## src/rtl/phase_sequencer.sv

```systemverilog
// Run/stop controller and phase generator for the multicycle core.
// Steps the datapath through NUM_PHASES one-hot phases with run, single-step, halt and stall control.
module phase_sequencer #(
  parameter int NUM_PHASES = 5,
  parameter int CNT_W      = 16
) (
  input  logic                  clock,
  input  logic                  reset,
  input  logic                  exec,
  input  logic                  step,
  input  logic                  halt,
  input  logic                  stall,
  output logic [2:0]            phase,
  output logic [NUM_PHASES-1:0] phase_en,
  output logic                  running,
  output logic                  halted,
  output logic                  instr_done,
  output logic [CNT_W-1:0]      instr_count
);

  localparam logic [2:0] LAST = 3'(NUM_PHASES - 1);

  typedef enum logic [1:0] {IDLE, RUN, STEP, HALTED} state_t;

  state_t           state, state_nx;
  logic [2:0]       phase_nx;
  logic [CNT_W-1:0] count_nx;
  logic             stop_req, stop_nx;
  logic             halt_req, halt_nx;
  logic             exec_q, step_q;
  logic             exec_pulse, step_pulse;

  assign exec_pulse = exec & ~exec_q;
  assign step_pulse = step & ~step_q;
  assign running    = (state == RUN) || (state == STEP);
  assign halted     = (state == HALTED);

  // Edge-detect registers reset high so a button held through reset release does not fire.
  always_ff @(posedge clock or negedge reset) begin
    if (!reset) begin
      state       <= IDLE;
      phase       <= 3'd0;
      instr_count <= '0;
      stop_req    <= 1'b0;
      halt_req    <= 1'b0;
      exec_q      <= 1'b1;
      step_q      <= 1'b1;
    end else begin
      state       <= state_nx;
      phase       <= phase_nx;
      instr_count <= count_nx;
      stop_req    <= stop_nx;
      halt_req    <= halt_nx;
      exec_q      <= exec;
      step_q      <= step;
    end
  end

  always_comb begin
    state_nx   = state;
    phase_nx   = phase;
    count_nx   = instr_count;
    stop_nx    = stop_req;
    halt_nx    = halt_req;
    phase_en   = '0;
    instr_done = 1'b0;
    case (state)
      IDLE: begin
        phase_nx = 3'd0;
        if (exec_pulse)      state_nx = RUN;
        else if (step_pulse) state_nx = STEP;
      end
      RUN, STEP: begin
        // A stalled cycle freezes everything, including pending requests.
        if (!stall) begin
          phase_en = NUM_PHASES'(1) << phase;
          halt_nx  = halt_req | halt;
          if (state == RUN && exec_pulse) stop_nx = 1'b1;
          if (phase == LAST) begin
            instr_done = 1'b1;
            count_nx   = instr_count + CNT_W'(1);
            phase_nx   = 3'd0;
            if (halt_nx)                             state_nx = HALTED;
            else if (state == STEP || stop_nx)       state_nx = IDLE;
            if (state_nx != state) begin
              stop_nx = 1'b0;
              halt_nx = 1'b0;
            end
          end else begin
            phase_nx = phase + 3'd1;
          end
        end
      end
      HALTED: begin
        phase_nx = 3'd0;
      end
      default: begin
        state_nx = IDLE;
        phase_nx = 3'd0;
      end
    endcase
  end

endmodule

```

## config.mk

```make
export PLATFORM = ihp-sg13g2
export DESIGN_NAME = phase_sequencer
export DESIGN_NICKNAME = d
export VERILOG_FILES = /design/src/rtl/phase_sequencer.sv
export SDC_FILE = /design/constraint.sdc
export NUM_CORES = 1
export LEC_CHECK = 0
export BUFFER_PORTS_ARGS = -buffer_cell sg13g2_buf_4
export CORE_MARGIN = 22
export CORE_UTILIZATION = 46
export CTS_BUF_LIST = sg13g2_buf_4
export CTS_CLUSTER_DIAMETER = 50
export DETAILED_ROUTE_END_ITERATION = 8
export PLACE_DENSITY = 0.75
export SYNTH_ARGS = -nofsm -noshare
export SYNTH_HDL_FRONTEND = slang
export SYNTH_SLANG_ARGS = --single-unit
```

## constraint.sdc

```tcl
create_clock -name clock -period 2.2 [get_ports clock]
set_input_delay 0.11 -clock clock [delete_from_list [all_inputs] [get_ports clock]]
set_output_delay 0.11 -clock clock [all_outputs]
set_load 0.01 [all_outputs]
```

==> summary.md, run 1 <==
Detailed placement ended at an HPWL of 3.28 mm. The congestion estimate from routability-driven global placement came to 0.508. The floorplan step defined a core boundary enclosing 4770 um2. After detailed placement, the design holds a cell count of 160.

The number of buffers created by CTS was 5; the worst slew slack as a fraction of its limit was 0.874. The post-route cell area was 2830 um2. The average instance in the mapped netlist occupies 18.3 um2. After clock tree synthesis, the flow added hold-fix buffers numbering 0. The fraction of the cycle the final worst path needs came out at 0.591.

STA classifies the critical path endpoint as a flip-flop. After clock tree synthesis, the setup repair step added 0 buffers. The flip-flop and latch count after synthesis was 25.

The total number of yosys warnings is 1. In this run the worst hold path is classified as in -> reg. After filler insertion, the fill cell instance count of the layout stands at 242.

Leaving out fill and tap cells, the most frequent cell in the layout is sg13g2_buf_4. Setup violations remaining at the end of the flow were counted as 0. The via count of the routed design was 986.

The first global-routing pass estimated 6.45 mm of wire. After the last flow step, the layout net total stands at 173. Proportion of layout cells with a drive suffix above 1: 0.244. For the pin with the worst max-slew slack, the measured transition is 0.316 ns. Summing every instance area after synthesis gives 2270 um2. The tools report the first-pass detailed-route iteration total as 4. Root buffer cell: sg13g2_buf_4. Setup repair after global routing left no endpoint under its margin.

The max-fanout violation count was 0. The worst-path maximum fanout came out at 8. After detailed routing, the number of vias per cell comes to 5.87. The global-route usage over all layers is 0.0460. The pin count of the biggest net entering global routing is 9, and the number of endpoints with negative hold slack in the final report is 0. After technology mapping, the gate count stands at 124.

The maximum vdd drop is 5.10 mV. In the routed design, unresolved DRC markers number 0. The top cell types in the final layout, fill and taps aside, are sg13g2_buf_4, sg13g2_dfrbpq_1, sg13g2_xnor2_1. The residual overflow from global routing was 0; the floorplan die width was 114 um.

By area the synthesized netlist is led by sg13g2_dfrbpq_1, sg13g2_xnor2_1, sg13g2_nand4_1, sg13g2_nor2_1, sg13g2_and2_1. Static timing analysis puts the maximum clock frequency at 769 MHz. The smallest clock period supported by the final layout is computed as 1.30 ns. The H-tree generated during clock tree synthesis spans 2 levels.

The count of nets left with antenna violations once routing finished came out at 0. Wires add up to 4.01 mm. The tool flagged a number of max-cap violations equal to 0. The sequential standard cell area was 1220 um2; the layout overhead on the synthesized area was 25.0%. In this run the cell area measured after placement is 2740 um2. Dividing total power by cell area gives a power density of 411 nW/um2.

For the sink count of the clock tree, the log shows 25. For the die footprint, the log shows 13000 um2. In this run the tool buffered the top-level ports with 32 buffer cells. The initial core utilization came out at 0.475. The die is 114 um tall. Summed over all cells, the static leakage comes to 0.140 uW. The critical path is of the reg -> reg type.

The startpoint type of the worst setup path is a flip-flop. The biggest area contributor in the post-synthesis netlist is sg13g2_dfrbpq_1. Across the routed clock network, the largest skew measured is 0.00391 ns.

The run gives 1.37 ns as the worst endpoint data arrival time. After the first detailed-routing iteration, the DRC count stood at 78. The run finished with clean final reports. No sink is reached through more buffers than the 2 on the longest clock path. For this run, the number of standard cells in the final layout without fillers is 168. The run gives 963 um2 as the area used by multi-input combinational logic. Number of antenna violations at the first check in global routing: 0. The fraction of the yosys area taken by sequential cells is 0.540. The post-cts gate resize count was 0; the post-detailed-route wirelength per cell was 23.9 um. For this floorplan the total number of well-tap instances is 0. The number of pins exceeding their max-slew limit in the final report was 0; the number of global-route vias before repair was 1050. The run gives 27 as the count of unique library cells instantiated by Yosys. Adding up every negative setup slack in the final design gives 0 ns. The number of nets in the synthesized netlist is 130. The boundary pin count came out at 33.

The number of rows in the core area was 18. For the worst-skew pair, the clock arrives at the later sink with an insertion delay of 0.19 ns. TritonCTS built the clock tree. The number of antenna diodes in the final layout is 0. The clock-pin transition on the worst setup and hold timing paths was 0.05 ns; the required time at the endpoint of the critical path was 2.27 ns. The proportion of netlist area held by the largest area contributor works out to 0.540.
==> synthesized netlist by cell type (all sizes together) <==
cell and count:
dfrbpq 25, xnor2 17, nor2 11, nand4 8, and2 7, nand3 7
inv 6, nand2 6, a21oi 5, buf 4, nand2b 4, nor3 4
nor4 4, and3 3, a22oi 2, mux2 2, nor2b 2, or2 2
or3 2, a221oi 1, o21ai 1, xor2 1
==> flip-flops by register name (all words and copies together), names as in the netlist <==
| register | flops |
|---|---|
| exec_q | 1 |
| stop_req | 1 |
| state | 2 |
| halt_req | 1 |
| step_q | 1 |
| phase | 3 |
| instr_count | 16 |
==> power by group <==
group | internal (uW) | total [uW] | switching (uW)
clock | 88.0 | 183 | 94.5
combinational | 134 | 269 | 135
sequential | 675 | 711 | 36.3
==> logic make-up after synthesis <==
logic type | synth area share
AOI/OAI and AO/OA | 0.0400
xor gates and xnor gates | 0.115
buffers and inverters | 0.0344
DFF | 0.540
muxes | 0.0168
and+or+nand+nor | 0.253
==> critical path: stages (launching register included) <==
cell and delay (ns):
sg13g2_dfrbpq_1 0.26, sg13g2_xnor2_1 0.16, sg13g2_nor4_2 0.25, sg13g2_buf_1 0.22, sg13g2_nand4_1 0.17, sg13g2_xnor2_1 0.12
==> final cells by class <==
cell class,count,share of cell area
sequential,25,0.432
multi-input combinational,89,0.340
timing repair buffer,40,0.184
clock buffer,5,0.0256
inverter,6,0.0115
clock inverter,3,0.00577
==> stage by stage <==
stage | util | hold WS, ns | power, uW | setup WS [ns]
after floorplan | - | 0.161 | 863 | 1.06
after global placement | 0.575 | 0.237 | 984 | 1.02
after detailed placement | 0.575 | 0.239 | 991 | 0.939
after CTS | 0.594 | 0.0340 | 1170 | 0.902
after global routing | 0.594 | 0.0319 | 1220 | 0.782
final | 0.594 | 0.0381 | 1160 | 0.899
==> layer usage <==
| metal | vias to the layer above | global-route usage | part of all wire | wire (um) |
|---|---|---|---|---|
| Metal1 | 529 | - | - | - |
| Metal4 | 0 | 0 | 0.0067 | 27 |
| Metal2 | 448 | 0.121 | 0.55 | 2200 |
| Metal3 | 9 | 0.0698 | 0.44 | 1780 |
| Metal5 | - | 0 | 0 | 0 |
==> path summary, 6_finish.rpt <==
| check | from | to | slack (ns) | depth (start not counted) |
|---|---|---|---|---|
| min in group asynchronous | reset | instr_count[3]$_DFFE_PN0P_ | 0.12 | 1 |
| min | exec | exec_q$_DFF_PN1_ | 0.04 | 2 |
| max | state[0]$_DFFE_PN0P_ | instr_count[6]$_DFFE_PN0P_ | 0.90 | 5 |
| max in group asynchronous | reset | instr_count[8]$_DFFE_PN0P_ | 1.60 | 3 |
| min reg2reg | stop_req$_DFFE_PN0P_ | stop_req$_DFFE_PN0P_ | 0.30 | 2 |
| max reg2reg | state[0]$_DFFE_PN0P_ | instr_count[6]$_DFFE_PN0P_ | 0.90 | 5 |
(Power assumes the default switching activity.)
==> run 2: changes to the inputs <==
--- a/config.mk
+++ b/config.mk
@@ -5,6 +5,7 @@
 export SDC_FILE = /design/constraint.sdc
 export NUM_CORES = 1
 export LEC_CHECK = 0
+export ABC_AREA = 1
 export BUFFER_PORTS_ARGS = -buffer_cell sg13g2_buf_4
 export CORE_MARGIN = 22
 export CORE_UTILIZATION = 46
==> constraint.sdc (replaced) <==
create_clock -name clock -period 1.3 [get_ports clock]
set_input_delay 0.065 -clock clock [delete_from_list [all_inputs] [get_ports clock]]
set_output_delay 0.065 -clock clock [all_outputs]
set_load 0.01 [all_outputs]
==> summary.md, run 2 <==
The boundary pin count came out at 33. The wire-length estimate of the detail-placed layout is 3.36 mm. The deepest clock path buffer count was 2; the final antenna diode count was 0. The tools report the final antenna-violating net count as 0. The total number of yosys warnings was 1.

The floorplan step set the die height to 113 um. The via count normalized by instance count is 5.59. Measured in cells, the most critical reg-to-reg path has a length of 9. Yosys attributes the largest share of cell area to sg13g2_dfrbpq_1, sg13g2_xnor2_1, sg13g2_inv_1, sg13g2_nand2_1, sg13g2_nand3_1.

The worst-skew pair later-pin latency is 0.19 ns. The startpoint type of the worst setup path was a flip-flop. The most used cell along the critical path was sg13g2_nand2_1.

By startpoint and endpoint, the worst setup path is classified as reg -> reg. The flow ran to the end, and the final reports show no timing, DRC or antenna violations. Across all hold checks on the routed design, the worst slack comes to 0.0555 ns.

The tools report the synthesized cell area as 2210 um2. Relative to the synthesized area, the layout overhead comes to 31.1%. The tools report the number of endpoints with negative hold slack in the final report as 0. The die is 113 um wide. STA puts the critical path data arrival time at 1.31 ns.

TritonCTS built the clock tree. The tightest min-delay check is of the in -> async type. The global-route usage over all layers is 0.0497.

In this run, synthesis produced a sequential element count of 25. The total overflow left after global routing is 0. Summed over all failing endpoints, the final setup total negative slack is 0 ns. For this block, the initial DRC count from the detailed router was 57. Setup repair after global routing left no endpoint under its margin.

The number of antenna violations at the first check in global routing came out at 0. The tree built by TritonCTS fans out to 25 sinks. The critical path goes through nand2_1, nor2_2, nand4_1, nor3_2, nand4_1, nor3_2, nand2_1, nand2_1, nand2_1. The tools report the root buffer cell as sg13g2_buf_4.

The tools report the register-to-register setup slack as 0.07 ns. The fraction of the cycle the final worst path needs was 0.946. Yosys instantiated no cell more often than sg13g2_dfrbpq_1.

Synthesized instance count: 134. The flip-flop count of the largest register after layout is 16. The number of max-cap violations is 0, and the number of buffers created by CTS is 5. The number of nets handed over by synthesis was 140.

For the die footprint, the log shows 12900 um2. The source of the worst register-to-register timing path is instr_count[2]$_DFFE_PN0P_. Ranked by flip-flop count, first place goes to instr_count. After clock tree synthesis, the clock-pin slew on the worst setup and hold paths is 0.05 ns.

The logs give 4 for the first-pass detailed-route iteration total and 4700 um2 for the placeable core region. The biggest area contributor in the post-synthesis netlist is sg13g2_dfrbpq_1. The maximum vdd drop is 3.82 mV, and the proportion of layout cells with a drive suffix above 1 is 0.286. The tools report the total length of routed wires as 4.39 mm. The worst-path maximum fanout is 4.

Data on the critical path is required at its endpoint by 1.38 ns. For the via count of the routed design, the log shows 1057. The total power density per cell area is 469 nW/um2, and the worst-case clock skew is 0.00302 ns. In the synthesized netlist the dominant register cell turns out to be sg13g2_dfrbpq_1. The delay of the slowest cell on the worst path came out at 0.20 ns. Timing would allow up to 813 MHz. Dividing the synthesized area by the synthesized cell count gives 16.5 um2. The wire length of the first global-routing pass came out at 6.88 mm. The routed design could run at a clock period as short as 1.23 ns. The leakage power was 0.131 uW.

The slowest stage cell on the critical path is sg13g2_dfrbpq_2. The transition time of the tightest slew-check pin works out to 0.223 ns. The largest registers in the layout are instr_count (16), phase (3), state (2).

The top cell types in the final layout, fill and taps aside, are sg13g2_buf_4, sg13g2_inv_1, sg13g2_dfrbpq_1. The number of I/O port buffers came out at 32. The logs give 0.553 for the fraction of the yosys area taken by sequential cells and 0 for the total setup violations reported at the end of the flow.

The worst slew slack as a fraction of its limit was 0.911. The tools report the routability congestion estimate from global placement as 0.512. The run gives 1066 as the number of global-route vias before repair. The worst setup path is captured at a flip-flop. After synthesis, the netlist uses 19 different library cells. The post-detailed-route wirelength per cell is 23.2 um.

The max-fanout violation count is 0. The initial core utilization was 0.471. The number of rows in the core area came out at 18. The tools report the number of tap cells inserted as 0. The net count of the finished layout is 194.

The commonest cells after synthesis are sg13g2_dfrbpq_1, sg13g2_inv_1, sg13g2_nand2_1. The proportion of netlist area held by the largest area contributor is 0.553. The worst register-to-register path ends at instr_count[14]$_DFFE_PN0P_.

Commonest non-fill, non-tap cell in the layout: sg13g2_buf_4. Entering global routing, the biggest net connects 9 pins. The number of H-tree levels came out at 2.

For the number of pins exceeding their max-slew limit in the final report, the log shows 0. After detailed routing, the number of remaining DRC violations is 0.
## run 2: cell count changes in the layout (fill, tap and decap cells not counted), moves of 4 or more
cell,previous run,this run
sg13g2_xnor2_1,17,10
sg13g2_buf_1,8,13
sg13g2_nand2b_1,4,0
sg13g2_nor2_2,0,4
sg13g2_dfrbpq_2,0,4
sg13g2_nand4_1,8,3
sg13g2_dfrbpq_1,25,21
sg13g2_o21ai_1,1,8
sg13g2_and2_1,7,0
sg13g2_nand2_1,6,15
sg13g2_inv_1,9,26
sg13g2_xor2_1,1,5
## run 2: cells by family (layout without fill, tap and decap cells)
| family | Yosys count | after routing | synth area share |
|---|---|---|---|
| and+or+nand+nor | 54 | 54 | 0.215 |
| DFF | 25 | 25 | 0.553 |
| buffers and inverters | 25 | 80 | 0.0705 |
| AOI/OAI and AO/OA | 15 | 15 | 0.0631 |
| xor gates and xnor gates | 15 | 15 | 0.0984 |
## run 2: cell type report
cell class / count / area [um2]
Clock buffer: 5 / 72.6
Clock inverter: 3 / 16.3
Timing Repair Buffer: 49 / 610
Inverter: 23 / 125
Sequential cell: 25 / 1230
Fill cell: 248 / 1800
Multi-Input combinational cell: 84 / 847
## run 2: how the worst max path moves through the flow
stage          depth (start not counted)                  startpoint                          end  slack [ns]
2_1_floorplan                          8        state[1]$_DFFE_PN0P_   instr_count[8]$_DFFE_PN0P_        0.14
3_3_place_gp                           9  instr_count[1]$_DFFE_PN0P_  instr_count[14]$_DFFE_PN0P_        0.14
3_5_place_dp                           8  instr_count[1]$_DFFE_PN0P_  instr_count[15]$_DFFE_PN0P_        0.05
4_1_cts                                6        state[0]$_DFFE_PN0P_                  phase_en[4]        0.03
5_1_grt                                9        state[0]$_DFFE_PN0P_         state[1]$_DFFE_PN0P_       0.004
6_report                               9  instr_count[2]$_DFFE_PN0P_  instr_count[14]$_DFFE_PN0P_        0.07
## run 2: repair_timing
action,4_1_cts,5_1_grt
gates resized for setup,0,8
hold endpoints to repair,2,0
setup endpoints to repair,0,9
hold buffers,2,0
setup buffers,0,7
## run 2: worst max-delay path, delay by kind of cell (launching register included)
family	cells	cell delay, ns
flops	1	0.20
simple gates	9	0.92
## run 2: metrics by stage
stage / power [uW] / utilization / cell area, um2 / std cells / setup slack, ns
2_1_floorplan: 1030 / - / 2210 / 134 / 0.137
3_3_place_gp: 1050 / 0.576 / 2710 / 172 / 0.142
3_5_place_dp: 1050 / 0.576 / 2710 / 172 / 0.0540
4_1_cts: 1370 / 0.601 / 2830 / 182 / 0.0322
5_1_grt: 1400 / 0.617 / 2900 / 189 / 0.00377
6_report: 1360 / 0.617 / 2900 / 189 / 0.0705
## run 2: per-layer routing
| metal | wire length, um | GRT usage | up-vias |
|---|---|---|---|
| Metal1 | - | - | 551 |
| Metal2 | 2510 | 0.135 | 483 |
| Metal3 | 1800 | 0.0724 | 23 |
| Metal4 | 88 | 0 | 0 |
| Metal5 | 0 | 0 | - |
## run 2: report_power, final
| part | internal (uW) | switching [uW] |
|---|---|---|
| clock network | 149 | 168 |
| registers | 1010 | 0.424 |
| logic | 13.3 | 16.6 |
| total | 1180 | 185 |
==> run 3: changes to the inputs <==
--- a/config.mk
+++ b/config.mk
@@ -9,7 +9,7 @@
 export BUFFER_PORTS_ARGS = -buffer_cell sg13g2_buf_4
 export CORE_MARGIN = 22
 export CORE_UTILIZATION = 46
-export CTS_BUF_LIST = sg13g2_buf_4
+export CTS_BUF_LIST = sg13g2_buf_16
 export CTS_CLUSTER_DIAMETER = 50
 export DETAILED_ROUTE_END_ITERATION = 8
 export PLACE_DENSITY = 0.75
==> constraint.sdc (replaced) <==
create_clock -name clock -period 1.5 [get_ports clock]
set_input_delay 0.075 -clock clock [delete_from_list [all_inputs] [get_ports clock]]
set_output_delay 0.075 -clock clock [all_outputs]
set_load 0.01 [all_outputs]
==> summary.md, run 3 (same netlist as run 2, synthesis figures left out) <==
The clock passes through at most 2 buffers. The worst register-to-register path ends at instr_count[13]$_DFFE_PN0P_. The length of routed Metal3 wiring came out at 1.68 mm.

The internal portion of the total power is 1380 uW. Summed over all cells, the static leakage comes to 0.135 uW. Buffers inserted during clock tree synthesis total 5. The startpoint type of the worst setup path was a flip-flop. The final antenna-violating net count was 0; the share of power burned in combinational logic was 0.014. The tools report the max-fanout violation count as 0. The clock-pin transition on the worst setup and hold timing paths is 0.02 ns, and the boundary pin count is 33.

The run gives 0.471 as the initial core utilization. In this run the worst hold path is classified as in -> reg. The total area inside the core boundary comes to 4700 um2.

The number of antenna diodes in the final layout is 0. In this run, post-CTS hold repair placed 0 buffers. For this design, the sink count on the clock tree is 25. Switching component of the power: 209 uW. For the worst-skew pair, the clock arrives at the later sink with an insertion delay of 0.13 ns. The number of global-route vias before repair was 1012.

The number of antenna violations at the first check in global routing came out at 0. The run gives 18 as the number of rows in the core area. The logs give 0 for the post-cts gate resize count and 0.431 for the clock power share. Hold is met by 0.0652 ns. The total power density per cell area was 544 nW/um2; the total length of routed wires was 4.05 mm. The total negative setup slack came out at 0 ns. The first routing iteration left 47 violations. The die is 113 um tall.

The worst-case IR drop observed on VDD is 3.95 mV. STA classifies the critical path endpoint as a flip-flop. The tools report the root buffer cell as sg13g2_buf_16. The floorplan step set the die width to 113 um.

The run gives 0.16 ns as the register-to-register setup slack. The global-route usage over all layers was 0.0489; the number of max-cap violations was 0. The layout overhead on the synthesized area is 32.2%. TritonCTS built the clock tree.

The via count normalized by instance count is 5.55. The path with the worst hold slack has its endpoint at step_q$_DFF_PN1_. After detailed routing, the number of remaining DRC violations is 0. The post-DP HPWL is 3.20 mm, and the die footprint is 12900 um2. The tools report the via count of the routed design as 983. Register with the highest flop count: instr_count.

The post-CTS setup buffer count was 0; the final critical-path required period was 1.34 ns. For the pin with the worst max-slew slack, the measured transition is 0.232 ns. The depth of the most critical reg-to-reg path is 7. Proportion of layout cells with a drive suffix above 1: 0.254. The first global-routing pass estimated 6.74 mm of wire. In the layout the commonest cells are sg13g2_buf_4, sg13g2_inv_1, sg13g2_dfrbpq_1. The H-tree was split into 2 levels. The total power draw is 1590 uW, and the count of cells along the worst hold path is 2. During placement, the flow inserted port buffers numbering 32.

The flow ran to the end, and the final reports show no timing, DRC or antenna violations. The first TritonRoute pass finished after 4 iterations. The tools report the required time at the endpoint of the critical path as 1.50 ns. The largest registers in the layout are instr_count (16), phase (3), state (2).

Setup repair after global routing left no endpoint under its margin. In the final routing, the length of wire on Metal2 measures 2.28 mm. The number of endpoints with negative hold slack in the final report was 0; the worst-path maximum fanout was 6. The routability congestion estimate from global placement was 0.519; the share of power burned in registers was 0.556. The pin count of the biggest net entering global routing is 9. The maximum clock rate is 745 MHz, and the number of tap cells inserted is 0. The clock arrives with 0.00104 ns of skew.

The logs give 0 for the total setup violations reported at the end of the flow and 87 um for the sum of Metal4 wire segment lengths after detailed routing. The residual overflow from global routing came out at 0. In this run the critical register-to-register path is launched from state[1]$_DFFE_PN0P_. After the last flow step, the layout net total stands at 182. The switching fraction of total power was 0.131; the worst endpoint data arrival time was 1.34 ns. For the worst slew slack as a fraction of its limit, the log shows 0.907. After detailed routing, the average wire length per cell comes to 22.9 um. The fraction of the cycle the final worst path needs works out to 0.894. In this run the most critical hold path is launched from step.

The library cell used most frequently in the layout, excluding fill and tap cells, is sg13g2_buf_4. Critical path class: reg -> reg. The register with the most flip-flops in the layout has 16 of them. The number of pins exceeding their max-slew limit in the final report came out at 0.
[run 3: cell types whose count changed in the layout (fill, tap and decap cells not counted), sizes merged]
cell         delta
buf            -10
dlygate4sd3     -2
[run 3: area by class of cell]
| class | count | area, um2 |
|---|---|---|
| timing repair buffer | 37 | 501 |
| inverter | 23 | 125 |
| fill | 234 | 1780 |
| multi-input combinational | 84 | 833 |
| clock inverter | 3 | 16.3 |
| clock buffer | 5 | 227 |
| sequential | 25 | 1220 |
[run 3: metal layers]
layer	part of all wire	track usage	vias up
Metal1	-	-	531
Metal2	0.56	0.132	432
Metal3	0.41	0.0718	20
Metal4	0.021	0	0
Metal5	0	0	-
[run 3: through the flow]
| stage | utilization | worst slack (ns) | instance area, um2 | cells |
|---|---|---|---|---|
| 6_report | 0.622 | 0.159 | 2930 | 177 |
| 5_1_grt | 0.622 | 0.0145 | 2930 | 177 |
| 4_1_cts | 0.622 | 0.161 | 2930 | 177 |
| 3_5_place_dp | 0.571 | 0.191 | 2680 | 169 |
| 3_3_place_gp | 0.571 | 0.272 | 2680 | 169 |
| 2_1_floorplan | - | 0.337 | 2210 | 134 |
[run 3: critical path, cell delays in order, from the launching register on]
cell and delay (ns):
sg13g2_dfrbpq_1 0.23, sg13g2_xor2_1 0.24, sg13g2_nand2_2 0.09, sg13g2_nor2_2 0.14, sg13g2_buf_1 0.15, sg13g2_inv_1 0.08, sg13g2_nor3_2 0.14, sg13g2_xor2_1 0.14
[run 3: power groups by stage]
stage	clock (uW)	combinational, uW	sequential [uW]
after detailed placement	0	21.8	891
after global placement	0	21.2	891
final	686	21.6	885
after floorplan	0	3.11	892
after CTS	697	21.9	885
after global routing	723	24.0	885
[run 3: worst max-delay path by stage]
stage	from	end	slack (ns)	cells after the start
2_1_floorplan	state[1]$_DFFE_PN0P_	instr_count[8]$_DFFE_PN0P_	0.34	8
3_3_place_gp	state[1]$_DFFE_PN0P_	instr_count[8]$_DFFE_PN0P_	0.27	8
3_5_place_dp	state[1]$_DFFE_PN0P_	instr_count[13]$_DFFE_PN0P_	0.19	7
4_1_cts	instr_count[0]$_DFFE_PN0P_	instr_count[15]$_DFFE_PN0P_	0.16	8
5_1_grt	instr_count[0]$_DFFE_PN0P_	instr_count[15]$_DFFE_PN0P_	0.01	8
6_report	state[1]$_DFFE_PN0P_	instr_count[13]$_DFFE_PN0P_	0.16	7
